===== src/rtl/oled_spi_sink.sv =====
// Responder for the 4-wire OLED serial link: synchronizes the link, assembles bytes,
// decodes an SSD1306 command subset and emits frame-buffer writes. Define OLED_SINK_FB_EN for the internal RAM.
module oled_spi_sink #(
  parameter int COLS        = 128,
  parameter int PAGES       = 4,
  parameter int SYNC_STAGES = 2
) (
  input  logic       clk,
  input  logic       rst,
  input  logic       oled_csn,
  input  logic       oled_rst,
  input  logic       oled_dcn,
  input  logic       oled_clk,
  input  logic       oled_dat,
  output logic       fb_we,
  output logic [8:0] fb_addr,
  output logic [7:0] fb_wdata,
  output logic       cmd_strobe,
  output logic [7:0] cmd_byte,
  output logic       disp_on,
  output logic [7:0] contrast,
  output logic [1:0] addr_mode,
  input  logic [8:0] rd_addr,
  output logic [7:0] rd_data
);

  localparam int CW = $clog2(COLS);
  localparam int PW = $clog2(PAGES);

  typedef enum logic [1:0] {IDLE, ARG1, ARG2} state_t;
  typedef enum logic [2:0] {T_NONE, T_CONTRAST, T_MODE, T_COL, T_PAGE} tgt_t;
  typedef enum logic [3:0] {
    A_NONE, A_DISP_OFF, A_DISP_ON, A_CONTRAST, A_MODE, A_COL_START, A_COL_END,
    A_PAGE_START, A_PAGE_END, A_PAGE, A_COL_LO, A_COL_HI, A_DATA
  } act_t;

  logic [SYNC_STAGES-1:0] csn_sync, prst_sync, clk_sync, dcn_sync, dat_sync;
  logic                   clk_q;
  logic                   csn_s, prst_s, clk_s, dcn_s, dat_s;
  logic [6:0]             shreg;
  logic [2:0]             bit_cnt;
  logic                   hold;
  logic                   rise_p0, vld_p0, dc_p0, cmd_vld_p0, dat_vld_p0;
  logic [7:0]             byte_p0;
  state_t                 state, state_nxt;
  tgt_t                   tgt, tgt_nxt;
  act_t                   act;
  logic [CW-1:0]          col, col_start, col_end;
  logic [PW-1:0]          page, page_start, page_end;

  function automatic logic [CW-1:0] col_inc(input logic [CW-1:0] c);
    return (c == CW'(COLS - 1)) ? '0 : c + 1'b1;
  endfunction

  function automatic logic [PW-1:0] page_inc(input logic [PW-1:0] p);
    return (p == PW'(PAGES - 1)) ? '0 : p + 1'b1;
  endfunction

  function automatic logic [8:0] addr_of(input logic [PW-1:0] p, input logic [CW-1:0] c);
    return 9'(int'(p) * COLS + int'(c));
  endfunction

  // Input synchronizers and sclk edge detect
  always_ff @(posedge clk) begin
    if (rst) begin
      csn_sync  <= '1;
      prst_sync <= '1;
      clk_sync  <= '0;
      clk_q     <= 1'b0;
    end else begin
      csn_sync  <= {csn_sync[SYNC_STAGES-2:0], oled_csn};
      prst_sync <= {prst_sync[SYNC_STAGES-2:0], oled_rst};
      clk_sync  <= {clk_sync[SYNC_STAGES-2:0], oled_clk};
      clk_q     <= clk_s;
    end
  end

  always_ff @(posedge clk) begin
    dcn_sync <= {dcn_sync[SYNC_STAGES-2:0], oled_dcn};
    dat_sync <= {dat_sync[SYNC_STAGES-2:0], oled_dat};
  end

  assign csn_s  = csn_sync[SYNC_STAGES-1];
  assign prst_s = prst_sync[SYNC_STAGES-1];
  assign clk_s  = clk_sync[SYNC_STAGES-1];
  assign dcn_s  = dcn_sync[SYNC_STAGES-1];
  assign dat_s  = dat_sync[SYNC_STAGES-1];
  assign hold   = rst | ~prst_s;

  // p0: edge cycle E, byte completes on the eighth rise
  assign rise_p0    = clk_s & ~clk_q & ~csn_s;
  assign byte_p0    = {shreg, dat_s};
  assign dc_p0      = dcn_s;
  assign vld_p0     = rise_p0 & (bit_cnt == 3'd7) & ~hold;
  assign cmd_vld_p0 = vld_p0 & ~dc_p0;
  assign dat_vld_p0 = vld_p0 & dc_p0;

  always_ff @(posedge clk) begin
    if (hold || csn_s) bit_cnt <= '0;
    else if (rise_p0)  bit_cnt <= bit_cnt + 3'd1;
  end

  always_ff @(posedge clk) begin
    if (rise_p0) shreg <= byte_p0[6:0];
  end

  always_ff @(posedge clk) begin
    if (hold) begin
      state <= IDLE;
      tgt   <= T_NONE;
    end else begin
      state <= state_nxt;
      tgt   <= tgt_nxt;
    end
  end

  always_comb begin
    state_nxt = state;
    tgt_nxt   = tgt;
    if (dat_vld_p0) begin
      state_nxt = IDLE;
    end else if (cmd_vld_p0) begin
      case (state)
        IDLE: begin
          tgt_nxt = T_NONE;
          case (byte_p0)
            8'h81: begin state_nxt = ARG1; tgt_nxt = T_CONTRAST; end
            8'h20: begin state_nxt = ARG1; tgt_nxt = T_MODE; end
            8'h21: begin state_nxt = ARG1; tgt_nxt = T_COL; end
            8'h22: begin state_nxt = ARG1; tgt_nxt = T_PAGE; end
            8'hA8, 8'hD3, 8'hD5, 8'hD9, 8'hDA, 8'hDB, 8'h8D: state_nxt = ARG1;
            default: ;
          endcase
        end
        ARG1:    state_nxt = (tgt == T_COL || tgt == T_PAGE) ? ARG2 : IDLE;
        default: state_nxt = IDLE;
      endcase
    end
  end

  always_comb begin
    act = A_NONE;
    if (dat_vld_p0) begin
      act = A_DATA;
    end else if (cmd_vld_p0) begin
      case (state)
        IDLE: begin
          case (byte_p0) inside
            8'hAE:           act = A_DISP_OFF;
            8'hAF:           act = A_DISP_ON;
            [8'hB0:8'hB3]:   act = A_PAGE;
            [8'h00:8'h0F]:   act = A_COL_LO;
            [8'h10:8'h17]:   act = A_COL_HI;
            default:         act = A_NONE;
          endcase
        end
        ARG1: begin
          case (tgt)
            T_CONTRAST: act = A_CONTRAST;
            T_MODE:     act = A_MODE;
            T_COL:      act = A_COL_START;
            T_PAGE:     act = A_PAGE_START;
            default:    act = A_NONE;
          endcase
        end
        default: begin
          case (tgt)
            T_COL:   act = A_COL_END;
            T_PAGE:  act = A_PAGE_END;
            default: act = A_NONE;
          endcase
        end
      endcase
    end
  end

  // p1: registered strobes and decoder state, visible in E+1
  always_ff @(posedge clk) begin
    if (hold) begin
      fb_we      <= 1'b0;
      fb_addr    <= '0;
      fb_wdata   <= '0;
      cmd_strobe <= 1'b0;
      cmd_byte   <= '0;
      disp_on    <= 1'b0;
      contrast   <= 8'h7F;
      addr_mode  <= 2'b10;
      col        <= '0;
      page       <= '0;
      col_start  <= '0;
      col_end    <= CW'(COLS - 1);
      page_start <= '0;
      page_end   <= PW'(PAGES - 1);
    end else begin
      fb_we      <= (act == A_DATA);
      cmd_strobe <= cmd_vld_p0;
      if (cmd_vld_p0) cmd_byte <= byte_p0;
      case (act)
        A_DISP_OFF:   disp_on <= 1'b0;
        A_DISP_ON:    disp_on <= 1'b1;
        A_CONTRAST:   contrast <= byte_p0;
        A_MODE:       if (byte_p0[1:0] != 2'b11) addr_mode <= byte_p0[1:0];
        A_COL_START:  begin col_start <= byte_p0[CW-1:0]; col <= byte_p0[CW-1:0]; end
        A_COL_END:    col_end <= byte_p0[CW-1:0];
        A_PAGE_START: begin page_start <= byte_p0[PW-1:0]; page <= byte_p0[PW-1:0]; end
        A_PAGE_END:   page_end <= byte_p0[PW-1:0];
        A_PAGE:       page <= byte_p0[PW-1:0];
        A_COL_LO:     col <= {col[CW-1:4], byte_p0[3:0]};
        A_COL_HI:     col <= {byte_p0[2:0], col[3:0]};
        A_DATA: begin
          fb_addr  <= addr_of(page, col);
          fb_wdata <= byte_p0;
          case (addr_mode)
            2'b00: begin
              if (col == col_end) begin
                col  <= col_start;
                page <= (page == page_end) ? page_start : page_inc(page);
              end else begin
                col <= col_inc(col);
              end
            end
            2'b01: begin
              if (page == page_end) begin
                page <= page_start;
                col  <= (col == col_end) ? col_start : col_inc(col);
              end else begin
                page <= page_inc(page);
              end
            end
            default: col <= col_inc(col);
          endcase
        end
        default: ;
      endcase
    end
  end

`ifdef OLED_SINK_FB_EN
  logic [7:0] fb_mem [COLS*PAGES];

  // Frame buffer survives both resets; read port is registered
  always_ff @(posedge clk) begin
    if (fb_we) fb_mem[fb_addr] <= fb_wdata;
    rd_data <= fb_mem[rd_addr];
  end
`else
  logic unused_rd_addr;
  assign unused_rd_addr = ^rd_addr;
  assign rd_data        = '0;
`endif

endmodule


===== config.mk =====
export PLATFORM = asap7
export DESIGN_NAME = oled_spi_sink
export DESIGN_NICKNAME = d
export VERILOG_FILES = /design/src/rtl/oled_spi_sink.sv
export SDC_FILE = /design/constraint.sdc
export NUM_CORES = 1
export LEC_CHECK = 0
export ABC_CLOCK_PERIOD_IN_PS = 420
export BUFFER_PORTS_ARGS = -buffer_cell BUFx3_ASAP7_75t_R
export CAP_MARGIN = 20
export CORE_UTILIZATION = 40
export CORNER = TC
export CTS_CLUSTER_DIAMETER = 5
export CTS_CLUSTER_SIZE = 30
export DETAILED_ROUTE_END_ITERATION = 6
export PLACE_DENSITY = 0.61
export SLEW_MARGIN = 40
export SYNTH_ARGS = -nofsm -noshare
export SYNTH_HDL_FRONTEND = slang
export SYNTH_SLANG_ARGS = --single-unit
export TNS_END_PERCENT = 5

===== constraint.sdc =====
# times in ps, capacitances in fF
create_clock -name clk -period 420 [get_ports clk]
set_input_delay 0 -clock clk [delete_from_list [all_inputs] [get_ports clk]]
set_output_delay 0 -clock clk [all_outputs]
set_load 10 [all_outputs]

-- Word level (Yosys, flattened, before mapping)
Index checks and enable logic that the tools add are counted.
- register bits after elaboration: 91
- latch bits: 0
- RAM bits: 0
- ROM bits: 0
- logic and storage cells: 136
- memories kept: 0
- add/subtract/negate cells: 4
- $mul: 0
- div/mod/pow operators: 0
- $lt $le $gt $ge: 6
- equality and inequality tests: 41
- shifts and indexed selects: 0
- mux-type cells: 25
- bitwise logic cells: 15
- reductions and logical operators: 20
- operator list (kind ; number):
    equality test 8 bit, second input constant ; 10
    2-to-1 mux 4 bit ; 7
    case mux 7 bit (4 select lines) ; 1
    equality test 8 x 6 -> 1 bit, second input constant ; 3
    case mux 3 bit (4 select lines) ; 2
    2-to-1 mux 7 bit ; 3
    equality test 4 bit, second input constant ; 5
    equality test 4 x 3 -> 1 bit, second input constant ; 4
    case mux 4 bit (2 select lines) ; 2
    case mux 7 bit (2 select lines) ; 1
    case mux 2 bit (2 select lines) ; 3
    AND reduction 3 bit ; 4
    OR reduction 11 bit ; 1
    2-to-1 mux 2 bit ; 5
    adder 9 x 7 -> 9 bit ; 1
    equality test 4 x 2 -> 1 bit, second input constant ; 2
    greater-or-equal comparator 8 x 1 -> 1 bit, second input constant ; 1
    greater-or-equal comparator 8 x 5 -> 1 bit, second input constant ; 1
    greater-or-equal comparator 8 bit, second input constant ; 1
    <= comparator 8 x 4 -> 1 bit, second input constant ; 1
    <= comparator 8 x 5 -> 1 bit, second input constant ; 1
    <= comparator 8 bit, second input constant ; 1
    inverter 1 bit ; 8
    adder 7 x 1 -> 7 bit, second input constant ; 1
    other kinds (24) ; 42

-- Depth between registers and ports, before layout
Gate-level depths: netlist (run 1).
- word-level depth: 14
- mapped depth: 12
- mapped depth without buffers: 8

-- Worst setup path after synthesis (run 1)
No wires, ideal clock.
- kind: register -> register
- start: reg shreg[6]
- end: reg col[1]
- setup time: 20.2 ps
- arrival time: 366.7 ps
- required time: 399.8 ps
- path slack: 33.1 ps
- cell stages (with the launch flop): 10
- period minus slack after synthesis: 386.9 ps
- cell sequence: DFFHQNx1 -> OA211x2 -> AND3x1 -> OR3x1 -> OR3x1 -> OR5x1 -> BUFx6f -> AO31x2 -> NAND2x1 -> AND3x2
- cells in the longest elaborated chain, start to end: 13
- elaborated cells between the ends (all ways): 28
- ends and longest elaborated chain (element ; line ; source):
    from (decl) ; 40 ; logic [6:0] shreg;
    from (signal assigned) ; 104 ; if (rise_p0) shreg <= byte_p0[6:0];
    greater-or-equal comparator 8 x 5 -> 1 bit (no source line) or <= comparator 8 x 5 -> 1 bit (tied branches) ; n/a ;
    logical AND 1 bit (no source line) ; n/a ;
    2-to-1 mux 4 bit (4 in series) ; 148 ; case (byte_p0) inside
    2-to-1 mux 4 bit (*) ; 148 ;
    case mux 4 bit (2 select lines) (*) ; 146 ; case (state)
    2-to-1 mux 4 bit (*) ; 145 ; end else if (cmd_vld_p0) begin
    2-to-1 mux 4 bit (*) ; 143 ; if (dat_vld_p0) begin
    equality test 4 bit or equality test 4 x 3 -> 1 bit (tied branches) ; 198 ; case (act)
    != test 3 bit (no source line), or another cell as far along ; n/a ;
    AND reduction 3 bit (no source line) ; n/a ;
    to (signal assigned) ; 203 ; A_COL_START: begin col_start <= byte_p0[CW-1:0]; col <= byte_p0[CW-1:0]; end
    to (signal assigned) ; 208 ; A_COL_LO: col <= {col[CW-1:4], byte_p0[3:0]};
    to (signal assigned) ; 209 ; A_COL_HI: col <= {byte_p0[2:0], col[3:0]};
    to (decl) ; 48 ; logic [CW-1:0] col, col_start, col_end;
Mark *: on every way between the ends. The rest lies on a longest branch, timed or not.
A chain may end at the register's enable or synchronous reset.

-- Worst setup path in the final report (run 1)
- start: reg state[1]
- end: reg col[6]
- cells in the longest elaborated chain, start to end: 7
- elaborated cells between the ends (all ways): 14
- ends and longest elaborated chain (element ; line ; source):
    from (decl) ; 45 ; state_t state, state_nxt;
    from (signal assigned) ; 112 ; state <= state_nxt;
    equality test 2 x 1 -> 1 bit or zero test 2 bit (tied branches) ; 146 ;
    case mux 4 bit (2 select lines) (*) ; 146 ;
    2-to-1 mux 4 bit (*) ; 145 ;
    2-to-1 mux 4 bit (*) ; 143 ;
    equality test 4 bit or equality test 4 x 3 -> 1 bit (tied branches) ; 198 ;
    != test 3 bit (no source line), or another cell as far along ; n/a ;
    AND reduction 3 bit (no source line) ; n/a ;
Marked as above.

==> results of run 1 <==
==> cell families after synthesis <==
kind of cell / Yosys count / share of synthesized area, %
adders and majority gates: 1 / 0.188
and+or+nand+nor: 217 / 28.4
xor gates and xnor gates: 17 / 3.90
AOI/OAI and AO/OA: 123 / 20.0
DFF: 91 / 37.9
other: 1 / 0.0625
buffers and inverters: 111 / 9.55
==> critical path, stage by stage (launching register included) <==
cell and delay, ps:
DFFHQNx1 80, AND2x2 43, AND5x1 34, OR3x1 42, OR3x1 39, OR5x1 55, BUFx3 32, AO22x1 40
AOI221x1 19
==> power breakdown <==
part	switching, mW	total, mW	leakage (nW)	internal, mW
clock	0.0918	0.171	2.54	0.0793
sequential	0.00930	0.273	19.9	0.263
combinational	0.0578	0.0977	57.0	0.0398
total	0.159	0.541	79.5	0.382
==> final timing paths <==
kind,end,slack (ps),startpoint
worst min register to register,dat_sync[1]$_DFF_P_,42,dat_sync[0]$_DFF_P_
worst max-delay path,col[6]$_SDFFE_PP0P_,17,state[1]$_SDFFE_PP0P_
worst max register to register,col[6]$_SDFFE_PP0P_,17,state[1]$_SDFFE_PP0P_
worst min-delay path,clk_q$_SDFF_PP0_,10,rst
==> state kept, by name, summed over array words and instances, names as in the netlist, 3 cells and up <==
name / cells
fb_addr: 9
shreg: 7
contrast: 8
col_start: 7
cmd_byte: 8
tgt: 3
col: 7
fb_wdata: 8
bit_cnt: 3
col_end: 7
==> per-stage QoR <==
| step | power [mW] | instances |
|---|---|---|
| floorplan | 0.356 | 568 |
| global placement | 0.376 | 688 |
| detailed placement | 0.377 | 688 |
| CTS | 0.544 | 731 |
| global route | 0.557 | 731 |
| finish | 0.541 | 731 |
==> cell usage after synthesis <==
| cell | n | area, um2 |
|---|---|---|
| DFFHQNx1 | 91 | 26.5 |
| NAND2x1 | 71 | 6.21 |
| INVx1 | 64 | 2.80 |
| OA211x2 | 44 | 5.13 |
| BUFx2 | 38 | 2.77 |
| NOR2x1 | 32 | 2.80 |
| AO21x1 | 30 | 2.62 |
| OR3x1 | 30 | 2.62 |
| OA21x2 | 24 | 2.45 |
| OR2x2 | 20 | 1.75 |
| AND3x1 | 16 | 1.40 |
| AND2x2 | 12 | 1.05 |
| XOR2x2 | 12 | 1.92 |
| AND4x1 | 9 | 0.919 |
| OAI21x1 | 8 | 0.933 |
| OR4x1 | 8 | 0.816 |
| OR5x1 | 8 | 0.933 |
| AND5x1 | 6 | 0.700 |
| BUFx6f | 6 | 0.875 |
| XNOR2x2 | 5 | 0.802 |
| AOI211x1 | 4 | 0.700 |
| AND3x2 | 3 | 0.306 |
| AO221x1 | 3 | 0.437 |
| AOI221x1 | 3 | 0.612 |
| AOI22x1 | 2 | 0.292 |
| BUFx3 | 2 | 0.175 |
| AO22x1 | 1 | 0.131 |
| AO31x2 | 1 | 0.233 |
| AO32x1 | 1 | 0.117 |
| AOI21x1 | 1 | 0.117 |
| INVx2 | 1 | 0.0583 |
| MAJx2 | 1 | 0.131 |
| NAND3x1 | 1 | 0.160 |
| NOR3x1 | 1 | 0.160 |
| OA31x2 | 1 | 0.219 |
| TIELOx1 | 1 | 0.0437 |
==> cell type report <==
class / count / area [um2]
tie: 8 / 0.350
inverter: 65 / 2.86
sequential: 91 / 26.5
multi-input combinational: 358 / 36.7
clock inverter: 4 / 0.539
fill: 914 / 91.3
timing repair buffer: 97 / 8.09
tap: 96 / 2.80
clock buffer: 12 / 1.63
==> layer usage <==
metal | up-vias | routed length [um] | track usage (%)
M2 | 2697 | 572 | 16.7
M3 | 214 | 726 | 16.2
M4 | 48 | 97 | 1.89
M6 | 0 | 0 | 0
M7 | - | 0 | 0
M1 | 2022 | - | -
M5 | 0 | 42 | 2.59
==> flow_metrics.env, run 1 <==
export IMPL_critical_path_required_ps=470
export IMPL_hp_class="in2reg"
export IMPL_syn_mean_instance_area_um2=0.125
export IMPL_insertedDiodeCount=0
export IMPL_cts_repair_resized=0
export IMPL_syn_inst=561
export IMPL_area_growth_pct=13.7
export IMPL_tightest_slew_ps=123
export IMPL_path_clk_slew_ps=27
export IMPL_mostFrequentLayoutCells="DFFHQNx1, NAND2x1, BUFx3"
export IMPL_rsz0062_at_grt="no"
export IMPL_grt_pass1_vias=4732
export IMPL_wl_per_cell_um=1.97
export IMPL_dpl_worst_slack_ps=26.0
export IMPL_fp_coreArea_um2=171
export IMPL_worstSetupPathType="reg2reg"
export IMPL_status="finished, final reports clean"
export IMPL_postCtsHoldBufs=27
export IMPL_htree_levels=3
export IMPL_clkSinkCount=91
export IMPL_setup_tns_ps=0
export IMPL_path_max_fanout=8
export IMPL_initial_core_util_pct=41.0
export IMPL_numCtsBuffers=9
export IMPL_hold_ws_ps=10.3
export IMPL_timing_fmax_mhz=2480
export IMPL_cellLeakagePower_nw=79.5
export IMPL_startpoint_type="flop"
export IMPL_synth_seq_cells=91
export IMPL_final_area_um2=79.5
export IMPL_grt_start_max_net_pins=48
export IMPL_reg2reg_depth=8
export IMPL_overflow=0
export IMPL_hold_violations=0
export IMPL_layout_drive_gt1_share_pct=37.3
export IMPL_nNetsFinal=646
export IMPL_maxSlewViolCount=0
export IMPL_p_per_area_nw_per_um2=6810
export IMPL_vias_per_cell=6.81
export IMPL_synth_warnings=1
export IMPL_rows=48
export IMPL_fin_util_pct=46.6
export IMPL_drc=0
export IMPL_final_common_cell="DFFHQNx1"
export IMPL_synth_seq_area_share_pct=37.9
export IMPL_clockBufferDepth=2
export IMPL_ir_drop_mv=1.97
export IMPL_ys_types=36
export IMPL_setup_ws_ps=17.3
export IMPL_drv_cap=0
export IMPL_ios=62
export IMPL_die_w_um=15.2
export IMPL_hold_path_depth=6
export IMPL_cp_end_kind="flop"
export IMPL_drt_pass1_iter_count=4
export IMPL_cts_tree="built"
export IMPL_finalCritPeriodShare_pct=95.9
export IMPL_post_cts_setup_buffer_count=0
export IMPL_postRouteAntennaNets=0
export IMPL_hpwlAfterDp_um=1020
export IMPL_grt_pass1_wl_um=2260
export IMPL_cp_arrival_ps=453
export IMPL_track_usage_pct=7.71
export IMPL_die_area_um2=232
export IMPL_drt_total_wl_um=1440
export IMPL_slew_headroom_pct=61.6
export IMPL_worstSkewPairLatency_ps=67
export IMPL_portBuffers=44
export IMPL_place_gp_congestion=0.580
export IMPL_cts_root_buf="BUFx4"
export IMPL_drt_iter0_drc=96
export IMPL_placed_area_um2=75.3
export IMPL_clock_skew_ps=5.19
export IMPL_syn_area_um2=69.9
export IMPL_die_y_um=15.2
export IMPL_vias=4981
export IMPL_period_needed_ps=403
export IMPL_setup_viol=0
(Power assumes the default switching activity.)
==> run 2, diff against run 1 <==
--- a/config.mk
+++ b/config.mk
@@ -6,14 +6,14 @@
 export NUM_CORES = 1
 export LEC_CHECK = 0
 export ABC_CLOCK_PERIOD_IN_PS = 420
-export BUFFER_PORTS_ARGS = -buffer_cell BUFx3_ASAP7_75t_R
 export CAP_MARGIN = 20
 export CORE_UTILIZATION = 40
 export CORNER = TC
 export CTS_CLUSTER_DIAMETER = 5
 export CTS_CLUSTER_SIZE = 30
 export DETAILED_ROUTE_END_ITERATION = 6
-export PLACE_DENSITY = 0.61
+export DONT_BUFFER_PORTS = 1
+export PLACE_DENSITY = 0.58
 export SLEW_MARGIN = 40
 export SYNTH_ARGS = -nofsm -noshare
 export SYNTH_HDL_FRONTEND = slang
==> flow_metrics.env, run 2 (same netlist as run 1, synthesis figures left out) <==
export IMPL_setup_tns_ps=0
export IMPL_cp_slowest_cell="DFFHQNx1"
export IMPL_finalCritPeriodShare_pct=95.7
export IMPL_grt_pass1_vias=4582
export IMPL_cellLeakagePower_nw=71.2
export IMPL_fill_cells=863
export IMPL_grt_pass1_wl_um=2270
export IMPL_drc=0
export IMPL_ios=62
export IMPL_worstSkewPairLatency_ps=66
export IMPL_status="finished, final reports clean"
export IMPL_worst_path_most_repeated_cell="OR3x1"
export IMPL_worstSetupPathType="reg2reg"
export IMPL_dr_wl_m3_um=729
export IMPL_drt_iter0_drc=103
export IMPL_dpl_worst_slack_ps=24.8
export IMPL_initial_core_util_pct=41.0
export IMPL_setup_viol=0
export IMPL_layout_drive_gt1_share_pct=33.4
export IMPL_hp_class="in2reg"
export IMPL_area_growth_pct=7.92
export IMPL_cp_end_kind="flop"
export IMPL_drt_total_wl_um=1450
export IMPL_path_clk_slew_ps=27
export IMPL_setup_ws_ps=18.1
export IMPL_timing_fmax_mhz=2490
export IMPL_grt_start_max_net_pins=48
export IMPL_nNetsFinal=610
export IMPL_rsz0062_at_grt="no"
export IMPL_hold_ws_ps=14.0
export IMPL_critPathMaxStageDelay_ps=80
export IMPL_vias=4880
export IMPL_place_gp_congestion=0.575
export IMPL_critical_path_top_delay_family="simple AND/OR/NAND/NOR gates"
export IMPL_fin_util_pct=44.2
export IMPL_layout_cells_non_filler=694
export IMPL_drt_m2_wl_um=576
export IMPL_cts_tree="built"
export IMPL_p_per_area_nw_per_um2=6700
export IMPL_dpl_cell_count=646
export IMPL_mostFrequentLayoutCells="DFFHQNx1, NAND2x1, INVx1"
export IMPL_path_cells="AND2x2 -> AND5x1 -> OR3x1 -> OR3x1 -> OR5x1 -> BUFx3 -> AO22x1 -> AOI221x1"
export IMPL_top_register="fb_addr"
export IMPL_die_area_um2=232
export IMPL_ir_drop_mv=1.83
export IMPL_tightest_slew_ps=131
export IMPL_final_common_cell="DFFHQNx1"
export IMPL_startpoint_type="flop"
export IMPL_maxSlewViolCount=0
export IMPL_placed_area_um2=71.7
export IMPL_postRouteAntennaNets=0
export IMPL_hold_violations=0
export IMPL_clockBufferDepth=2
export IMPL_die_y_um=15.2
export IMPL_route_m4_wl_um=98
export IMPL_post_cts_setup_buffer_count=0
export IMPL_p_total_uw=506
export IMPL_fp_coreArea_um2=171
export IMPL_clock_skew_ps=5.13
export IMPL_slew_headroom_pct=59.1
export IMPL_path_max_fanout=8
export IMPL_clkSinkCount=91
export IMPL_largest_register_ffs=9
export IMPL_numCtsBuffers=9
export IMPL_rows=48
export IMPL_portBuffers=0
export IMPL_cp_arrival_ps=453
export IMPL_hpwlAfterDp_um=1020
export IMPL_ff2ff_setup_slack_ps=18
export IMPL_htree_levels=3
export IMPL_cts_repair_resized=0
export IMPL_wl_per_cell_um=2.09
export IMPL_drt_pass1_iter_count=4
export IMPL_final_area_um2=75.5
export IMPL_cp_buffers_inverters=1
export IMPL_period_needed_ps=402
export IMPL_cts_root_buf="BUFx4"
export IMPL_overflow=0
export IMPL_drv_cap=0
export IMPL_track_usage_pct=7.81
export IMPL_die_w_um=15.2
export IMPL_critical_path_required_ps=471
export IMPL_insertedDiodeCount=0
export IMPL_vias_per_cell=7.03
==> run 2: cell types whose count changed in the layout (fill, tap and decap cells not counted), sizes merged <==
cell     change
INV          -1
CKINVDC      -1
BUF         -35
==> run 2: report_power, final <==
group	switching (mW)	total [mW]	internal (mW)
Sequential	0.00891	0.272	0.263
Combinational	0.0585	0.0974	0.0388
Clock	0.0843	0.136	0.0520
==> run 2: what timing repair did <==
item | in CTS | in global routing
hold endpoints to repair | 24 | 2
hold buffers | 31 | 2
setup endpoints to repair | 0 | 0
==> run 2: path summary, 6_finish.rpt <==
| kind | start | end | cells past startpoint |
|---|---|---|---|
| worst min-delay path | rst | clk_q$_SDFF_PP0_ | 6 |
| worst max-delay path | state[1]$_SDFFE_PP0P_ | col[4]$_SDFFE_PP0P_ | 8 |
| worst max register to register | state[1]$_SDFFE_PP0P_ | col[4]$_SDFFE_PP0P_ | 8 |
| worst min register to register | dcn_sync[0]$_DFF_P_ | dcn_sync[1]$_DFF_P_ | 1 |
==> run 2: final cells by class <==
type                            instances  area (um2)  share of cell area [%]
Clock inverter                          2       0.146                   0.193
Inverter                               65        2.86                    3.79
Clock buffer                           13        1.25                    1.66
Timing Repair Buffer                   61        4.86                    6.43
Sequential cell                        91        26.5                    35.2
Tie cell                                8       0.350                   0.464
Tap cell                               96        2.80                    3.71
Multi-Input combinational cell        358        36.7                    48.6
==> run 2: metal layers <==
metal,global-route usage [%],share of wire (%),vias to the layer above
M2,17.0,40,2639
M1,-,-,1949
M4,2.46,6.8,54
M5,2.16,2.9,2
M6,0,0.14,0
M7,0,0,-
M3,16.2,50,236
==> run 2: worst register-to-register path, stage delays in order (launching register included) <==
cell and delay, ps:
DFFHQNx1 80, AND2x2 44, AND5x1 34, OR3x1 42
OR3x1 40, OR5x1 56, BUFx3 33, AO22x1 40
AOI221x1 19
